[src/rtl/path_delay_meter.sv]
// path_delay_meter: toggles a delay chain's input once per trial and times the synchronized return (optional glitch counter: DELAY_METER_GLITCH_EN).
// Latency: zero-delay loopback measures 2 cycles (synchronizer depth); done pulses the cycle after the DONE state.
// Backpressure: none; start is accepted only in IDLE and ignored while busy.
module path_delay_meter #(
    parameter int CNT_W      = 16,
    parameter int TRIAL_W    = 8,
    parameter int INVERTING  = 0,
    parameter int SETTLE_CYC = 8,
    parameter int TIMEOUT    = 1023
) (
    input  logic                     clk,
    input  logic                     rst,
    input  logic                     start,
    input  logic [TRIAL_W-1:0]       numTrials,
    output logic                     pathInput,
    input  logic                     pathResult,
    output logic                     busy,
    output logic                     done,
    output logic                     timeoutErr,
`ifdef DELAY_METER_GLITCH_EN
    output logic [15:0]              glitchCount,
`endif
    output logic [TRIAL_W-1:0]       trialsDone,
    output logic [CNT_W-1:0]         lastCount,
    output logic [CNT_W-1:0]         minCount,
    output logic [CNT_W-1:0]         maxCount,
    output logic [CNT_W+TRIAL_W-1:0] sumCount
);

    localparam int SUM_W = CNT_W + TRIAL_W;
    localparam int SET_W = (SETTLE_CYC > 1) ? $clog2(SETTLE_CYC) : 1;
    localparam logic [SET_W-1:0] SET_LAST = SET_W'(SETTLE_CYC - 1);
    localparam logic [CNT_W-1:0] TO_CNT   = CNT_W'(TIMEOUT);
    localparam logic             INV_L    = (INVERTING != 0);

    typedef enum logic [2:0] {
        S_IDLE,
        S_SETTLE,
        S_LAUNCH,
        S_WAIT,
        S_DONE
    } state_t;

    state_t             state_q, state_d;
    logic               s1_q, s2_q;
    logic               pin_q, pin_d;
    logic               busy_q, busy_d;
    logic               done_q, done_d;
    logic               terr_q, terr_d;
    logic [TRIAL_W-1:0] ntr_q, ntr_d;
    logic [TRIAL_W-1:0] trials_q, trials_d;
    logic [CNT_W-1:0]   count_q, count_d;
    logic [SET_W-1:0]   settle_q, settle_d;
    logic [CNT_W-1:0]   last_q, last_d;
    logic [CNT_W-1:0]   min_q, min_d;
    logic [CNT_W-1:0]   max_q, max_d;
    logic [SUM_W-1:0]   sum_q, sum_d;

    logic               match;
    logic [CNT_W-1:0]   count_inc;
    logic [TRIAL_W-1:0] trials_inc;

`ifdef DELAY_METER_GLITCH_EN
    logic               s3_q;
    logic               seen_q, seen_d;
    logic [15:0]        glitch_q, glitch_d;
    logic               s2_edge;
    logic [15:0]        glitch_inc;

    assign s2_edge    = s2_q ^ s3_q;
    assign glitch_inc = (glitch_q == 16'hFFFF) ? glitch_q : glitch_q + 16'd1;
`endif

    assign match      = (s2_q == (pin_q ^ INV_L));
    assign count_inc  = count_q + CNT_W'(1);
    assign trials_inc = trials_q + TRIAL_W'(1);

    always_comb begin
        state_d  = state_q;
        pin_d    = pin_q;
        busy_d   = busy_q;
        done_d   = 1'b0;
        terr_d   = terr_q;
        ntr_d    = ntr_q;
        trials_d = trials_q;
        count_d  = count_q;
        settle_d = settle_q;
        last_d   = last_q;
        min_d    = min_q;
        max_d    = max_q;
        sum_d    = sum_q;
`ifdef DELAY_METER_GLITCH_EN
        seen_d   = seen_q;
        glitch_d = glitch_q;
`endif
        case (state_q)
            S_IDLE: begin
                if (start) begin
                    ntr_d    = numTrials;
                    terr_d   = 1'b0;
                    trials_d = '0;
                    last_d   = '0;
                    min_d    = '1;
                    max_d    = '0;
                    sum_d    = '0;
                    busy_d   = 1'b1;
                    settle_d = '0;
`ifdef DELAY_METER_GLITCH_EN
                    glitch_d = '0;
`endif
                    state_d  = (numTrials == '0) ? S_DONE : S_SETTLE;
                end
            end
            S_SETTLE: begin
`ifdef DELAY_METER_GLITCH_EN
                // The path should be quiet here; any movement is a glitch.
                if (s2_edge) glitch_d = glitch_inc;
`endif
                if (settle_q == SET_LAST) begin
                    state_d = S_LAUNCH;
                end else begin
                    settle_d = settle_q + SET_W'(1);
                end
            end
            S_LAUNCH: begin
                pin_d   = ~pin_q;
                count_d = '0;
`ifdef DELAY_METER_GLITCH_EN
                seen_d  = 1'b0;
`endif
                state_d = S_WAIT;
            end
            S_WAIT: begin
`ifdef DELAY_METER_GLITCH_EN
                if (s2_edge) begin
                    if (seen_q) glitch_d = glitch_inc;
                    else        seen_d   = 1'b1;
                end
`endif
                if (match) begin
                    last_d   = count_q;
                    if (count_q < min_q) min_d = count_q;
                    if (count_q > max_q) max_d = count_q;
                    sum_d    = sum_q + {{TRIAL_W{1'b0}}, count_q};
                    trials_d = trials_inc;
                    settle_d = '0;
                    state_d  = (trials_inc == ntr_q) ? S_DONE : S_SETTLE;
                end else if (count_inc == TO_CNT) begin
                    // Aborted trial leaves the statistics untouched.
                    terr_d  = 1'b1;
                    state_d = S_DONE;
                end else begin
                    count_d = count_inc;
                end
            end
            S_DONE: begin
                done_d  = 1'b1;
                busy_d  = 1'b0;
                state_d = S_IDLE;
            end
            default: state_d = S_IDLE;
        endcase
    end

    always_ff @(posedge clk) begin
        if (rst) begin
            state_q  <= S_IDLE;
            s1_q     <= 1'b0;
            s2_q     <= 1'b0;
            pin_q    <= 1'b0;
            busy_q   <= 1'b0;
            done_q   <= 1'b0;
            terr_q   <= 1'b0;
            ntr_q    <= '0;
            trials_q <= '0;
            count_q  <= '0;
            settle_q <= '0;
            last_q   <= '0;
            min_q    <= '1;
            max_q    <= '0;
            sum_q    <= '0;
`ifdef DELAY_METER_GLITCH_EN
            s3_q     <= 1'b0;
            seen_q   <= 1'b0;
            glitch_q <= '0;
`endif
        end else begin
            state_q  <= state_d;
            s1_q     <= pathResult;
            s2_q     <= s1_q;
            pin_q    <= pin_d;
            busy_q   <= busy_d;
            done_q   <= done_d;
            terr_q   <= terr_d;
            ntr_q    <= ntr_d;
            trials_q <= trials_d;
            count_q  <= count_d;
            settle_q <= settle_d;
            last_q   <= last_d;
            min_q    <= min_d;
            max_q    <= max_d;
            sum_q    <= sum_d;
`ifdef DELAY_METER_GLITCH_EN
            s3_q     <= s2_q;
            seen_q   <= seen_d;
            glitch_q <= glitch_d;
`endif
        end
    end

    assign pathInput  = pin_q;
    assign busy       = busy_q;
    assign done       = done_q;
    assign timeoutErr = terr_q;
    assign trialsDone = trials_q;
    assign lastCount  = last_q;
    assign minCount   = min_q;
    assign maxCount   = max_q;
    assign sumCount   = sum_q;
`ifdef DELAY_METER_GLITCH_EN
    assign glitchCount = glitch_q;
`endif

endmodule

[config.mk]
export PLATFORM = asap7
export DESIGN_NAME = path_delay_meter
export DESIGN_NICKNAME = d
export VERILOG_FILES = /design/src/rtl/path_delay_meter.sv
export SDC_FILE = /design/constraint.sdc
export NUM_CORES = 1
export LEC_CHECK = 0
export ABC_AREA = 1
export BUFFER_PORTS_ARGS = -buffer_cell BUFx2_ASAP7_75t_R
export CORE_UTILIZATION = 45
export CORNER = BC
export DETAILED_ROUTE_END_ITERATION = 10
export HOLD_SLACK_MARGIN = 3.0
export PLACE_DENSITY = 0.68
export SLEW_MARGIN = 20
export SYNTH_ARGS = -nofsm -noshare
export SYNTH_HDL_FRONTEND = slang
export SYNTH_SLANG_ARGS = --single-unit
[constraint.sdc]
# times in ps, capacitances in fF
create_clock -name clk -period 365 [get_ports clk]
set_input_delay 36.5 -clock clk [delete_from_list [all_inputs] [get_ports clk]]
set_output_delay 36.5 -clock clk [all_outputs]
set_load 5 [all_outputs]
==> impl_results.md, run 1 <==
- Final Max Tran Viols: 0
- Number of synthesized register bits: 116
- # Max-Cap Violations: 0
- Dpl cell area: 130.0 sq um
- Clock Latency Late Sink: 64 ps
- Clk slew on worst S/H paths: 14 ps
- Tcrit/Tclk final: 89.08%
- Critical Path AT: 372 ps
- Worst setup EP type: register
- Post-CTS Setup Bufs: 0
- CTS buffer count: 17
- DR vias: 8,728
- Root Driver: BUFx4
- IO buf count: 95
- Crit-path cells: NOR2x2 > NAND2x2 > NOR3x2 > NAND2x2 > NOR2x1 > XOR2x2 > NAND2x2 > OAI21x1 > BUFx3 > NAND3x1 > AOI21x1
- Layout cell share with drive strength beyond 1: 33.27%
- Worst-path fanout max: 11
- Clock Skew: 6.789 ps
- Setup violators final: 0
- YS warnings: 1
- Final critical-path required period: 325.1 ps
- Post-synthesis average cell area: 0.1197 sq um
- Drt total wl: 2.493 mm
- Chip height: 18.52 um
- Final setup TNS: 0 ps
- Vias in the first global route: 8,178
- Die W: 18.52 um
- Routed len/inst: 1.980 um
- HP Class: in2reg
- CTS Sinks: 116
- Ys flop type: DFFHQNx1
- Max Freq: 3076 MHz
- Drt first-iter violations: 97
- Synth top area share: 27.55%
- Mapped Nets: 1,039
- Post-DP HPWL: 1.914 mm
- Post-synthesis sequential area ratio: 27.55%
- Cells after synthesis: 1,026
- Worst ir drop on vdd: 5.304 mV
- Synth Cell Area: 122.8 sq um
- Slew HR: 53.76%
- Cell repeated most along the worst path: NAND2x2
- Core Area: 266.8 sq um
- # DRC: 0
- Layout area overhead: 12.16%
- Initial Util: 46.01%
- M4 wire len: 194 um
- Top routing layer used: M5
- Synth cell types: 45
- Largest cells by area after synthesis: DFFHQNx1 (28%), NAND2x1 (8.8%), AOI21x1 (8.5%)
- Startpoint types: register
- M3 WL: 1.192 mm
- Area of the die: 342.8 sq um
- Final instance area: 137.7 sq um
- CP required: 412 ps
- Drt via density: 6.932
- Grt ovf: 0
- Least-Margin Pin Slew: 148.0 ps
- M2 WL: 1.050 mm
- CP max stage delay: 62 ps
- Synth area leader: DFFHQNx1
- Most common cell in the netlist: INVx1
- CTS tree: done
- Leakage: 93.28 nW
- GPL Wtd Cong: 0.5766
- Endpoints failing hold: 0
- Num rows: 60
- DRT Pass-1 Iters: 4
- Hold Buf Count CTS: 12
- GRT Util Overall: 9.074%
- Ys async rst share: 0%
- CTS Buffer Depth: 2
- Antenna viol nets, final: 0
- Layout Nets: 1,140
- H-tree depth: 4
- First-pass GRT wire length: 4.021 mm
- Diodes inserted: 0
- Status: complete, no violations
- CP Class: reg2reg
- Synth top cells by count: INVx1 (141), NAND2x1 (124), DFFHQNx1 (116)
- Largest net degree at the start of global routing: 62
- PwrDens: 15,710 nW/um^2
- RSZ-0062 raised after global routing: no
- CP max stage cell: DFFHQNx1
- Boundary Pins: 96
- Post-CTS resize count: 0
final cells by class:
type / count / area (sq um)
fill: 1406 / 129.1
multi-input combinational: 703 / 76.09
sequential: 116 / 33.83
timing repair buffer: 136 / 10.57
inverter: 153 / 6.896
clock buffer: 23 / 5.584
tap: 120 / 3.499
clock inverter: 8 / 1.225
power breakdown:
group	internal, W	total (W)	switching [W]
combinational	0.000293	0.000762	0.000469
clock	0.000457	0.000701	0.000244
sequential	0.000630	0.000700	0.0000697
total	0.00138	0.00216	0.000783
worst max-delay path, delay by kind of cell, from the launching register on:
kind                   cells  cell delay (ps)
AO/OA/AOI/OAI              2               54
XOR/XNOR                   1               31
buffers and inverters      1               30
flip-flops                 1               62
AND/OR/NAND/NOR            7              125
logic make-up after synthesis:
group	Yosys count	synth area share, %
xor+xnor	41	5.380
buf+inv	207	10.46
fa+ha+maj	16	1.770
compound gates	280	25.52
flops	116	27.55
simple gates	366	29.31
cell usage in the layout (no fill, tap or decap), types with 24 or more instances in the layout:
master,synthesis,routed
NAND2x1,124,124
DFFHQNx1,116,116
INVx1,141,141
OAI21x1,62,62
OA21x2,57,57
AND2x2,63,63
NOR2x1,92,92
NAND3x1,25,25
AO21x1,39,39
BUFx2,30,107
AND3x1,25,25
BUFx3,7,25
XOR2x2,24,24
AOI21x1,89,89
through the flow:
step / utilization [%] / setup slack [ps] / cells / hold WS [ps] / total power [W]
floorplan: - / 108.7 / 1026 / 32.84 / 0.001354
CTS: 51.61 / 43.77 / 1259 / 5.385 / 0.002174
global placement: 48.73 / 55.18 / 1216 / 33.87 / 0.001475
global route: 51.61 / 28.35 / 1259 / 4.009 / 0.002224
finish: 51.61 / 39.87 / 1259 / 6.612 / 0.002163
detailed placement: 48.73 / 51.02 / 1216 / 34.57 / 0.001479
routing by layer:
layer | vias up | global-route usage, %
M1 | 3493 | -
M2 | 4773 | 21.86
M6 | 0 | 0
M3 | 393 | 18.04
M5 | 0 | 1.913
M7 | - | 0
M4 | 69 | 2.376
final timing paths:
kind,start,to,slack (ps),cells after the start
worst max register to register,count_q[0]$_SDFFE_PP0P_,count_q[10]$_SDFFE_PP0P_,40,11
worst max-delay path,count_q[0]$_SDFFE_PP0P_,count_q[10]$_SDFFE_PP0P_,40,11
worst min register to register,s1_q$_SDFF_PP0_,s2_q$_SDFF_PP0_,32,1
worst min-delay path,numTrials[0],ntr_q[0]$_SDFFE_PP0P_,7,3
state kept, by name, indices dropped and copies added, names as in the netlist:
name	count
timeoutErr	1
pathInput	1
s2_q	1
ntr_q	8
state_q	3
sumCount	24
lastCount	16
minCount	16
done	1
s1_q	1
settle_q	3
trialsDone	8
busy	1
maxCount	16
count_q	16
Power figures use the tool's default switching activity.
==> run 2: changes to the inputs <==
==> constraint.sdc (replaced) <==
# times in ps, capacitances in fF
create_clock -name clk -period 355 [get_ports clk]
set_input_delay 35.5 -clock clk [delete_from_list [all_inputs] [get_ports clk]]
set_output_delay 35.5 -clock clk [all_outputs]
set_load 5 [all_outputs]
==> impl_results.md, run 2 (synthesis gave the netlist of run 1 again) <==
- Status: complete, no violations
- H-tree depth: 4
- RSZ-0062 raised after global routing: no
- Diodes inserted: 0
- DR vias: 8,614
- Pwr Total: 0.002126 W
- FF/Latch Area: 33.83 sq um
- Post-CTS Setup Bufs: 0
- Boundary Pins: 96
- Largest net degree at the start of global routing: 62
- Worst setup EP type: register
- Setup violators final: 0
- GPL Wtd Cong: 0.5752
- Startpoint types: register
- Layout area overhead: 12.02%
- Routed len/inst: 1.968 um
- Post-CTS resize count: 0
- Num rows: 60
- Commonest non-fill, non-tap cells in the layout: INVx1 (141), NAND2x1 (124), DFFHQNx1 (116)
- IO buf count: 95
- CTS buffer count: 17
- CTS tree: done
- Largest register FFs: 24
- Commonest non-fill, non-tap cell in the layout: INVx1
- Drt first-iter violations: 99
- Root Driver: BUFx4
- # DRC: 0
- First-pass GRT wire length: 3.990 mm
- PwrDens: 15,460 nW/um^2
- Clk slew on worst S/H paths: 13 ps
- Leakage: 92.82 nW
- Chip height: 18.52 um
- Worst-path fanout max: 11
- Drt via density: 6.820
- Vias in the first global route: 8,162
- Critical Path AT: 344 ps
- Final critical-path required period: 297.1 ps
- Post-layout util: 51.54%
- Layout cell share with drive strength beyond 1: 33.51%
- Clock Skew: 4.578 ps
- Least-Margin Pin Slew: 200.9 ps
- Clock Latency Late Sink: 64 ps
- Post-DP HPWL: 1.913 mm
- Slew HR: 37.21%
- Core Area: 266.8 sq um
- Initial Util: 46.01%
- Tcrit/Tclk final: 83.70%
- Area of the die: 342.8 sq um
- Final Max Tran Viols: 0
- CTS Sinks: 116
- Endpoints failing hold: 0
- DRT Pass-1 Iters: 3
- Layout Nets: 1,143
- HP Class: in2reg
- Antenna viol nets, final: 0
- Area occupied by multi-input gates: 76.09 sq um
- CTS Buffer Depth: 2
- Worst ir drop on vdd: 5.595 mV
- CP required: 402 ps
- Die W: 18.52 um
- Hold Buf Count CTS: 12
- Fillers: 1,418
- Max Freq: 3366 MHz
- Grt ovf: 0
- GRT Util Overall: 8.952%
- Final setup TNS: 0 ps
- Drt total wl: 2.485 mm
- CP Class: reg2reg
- # Max-Cap Violations: 0
==> run 2: cell count changes in the layout (fill, tap and decap cells not counted), sizes merged <==
cell / before / now
CKINVDC: 2 / 4
INV: 159 / 161
==> run 2: final cells by class <==
cell class | count | area share, %
multi-input cells | 703 | 55.33
flip-flops and latches | 116 | 24.60
repair buffers | 139 | 7.920
inverters | 153 | 5.015
clock buffers | 20 | 3.022
well taps | 120 | 2.545
clock inverters | 12 | 1.569
==> run 2: through the flow <==
stage / hold WS, ps / area, sq um / cells / worst slack, ps
global route: 3.494 / 137.5 / 1263 / 48.37
floorplan: 32.84 / 122.8 / 1026 / 98.75
CTS: 4.142 / 137.5 / 1263 / 60.05
global placement: 33.66 / 130.3 / 1219 / 69.23
detailed placement: 33.35 / 130.3 / 1219 / 66.13
finish: 6.267 / 137.5 / 1263 / 57.87
==> run 2: power by group <==
part	switching, W	internal [W]
Combinational	0.000482	0.000302
Sequential	0.0000718	0.000648
Clock	0.000264	0.000358
==> run 2: worst paths after layout <==
check / from / endpoint / slack [ps] / cells past startpoint
max: count_q[0]$_SDFFE_PP0P_ / count_q[5]$_SDFFE_PP0P_ / 58 / 11
min: numTrials[0] / ntr_q[0]$_SDFFE_PP0P_ / 6 / 3
max reg2reg: count_q[0]$_SDFFE_PP0P_ / count_q[5]$_SDFFE_PP0P_ / 58 / 11
min reg2reg: s1_q$_SDFF_PP0_ / s2_q$_SDFF_PP0_ / 31 / 1
==> run 2: routing by layer <==
metal  wire, um  up-vias  part of all wire, %  global-route usage [%]
M1            -     3498                    -                       -
M2         1040     4677                   42                   21.23
M3         1207      374                   49                   18.13
M4          181       65                  7.3                   2.262
M5           55        0                  2.2                   1.878
M6            0        0                    0                       0
M7            0        -                    0                       0
==> run 2: worst max-delay path, stage by stage (launching register included) <==
cell,delay [ps]
DFFHQNx1,45
NOR2x2,19
NAND2x2,27
NOR3x2,21
NAND2x2,20
NOR2x1,11
XOR2x2,29
NAND2x2,8
OAI21x1,45
BUFx3,32
NAND3x1,10
AOI21x1,10
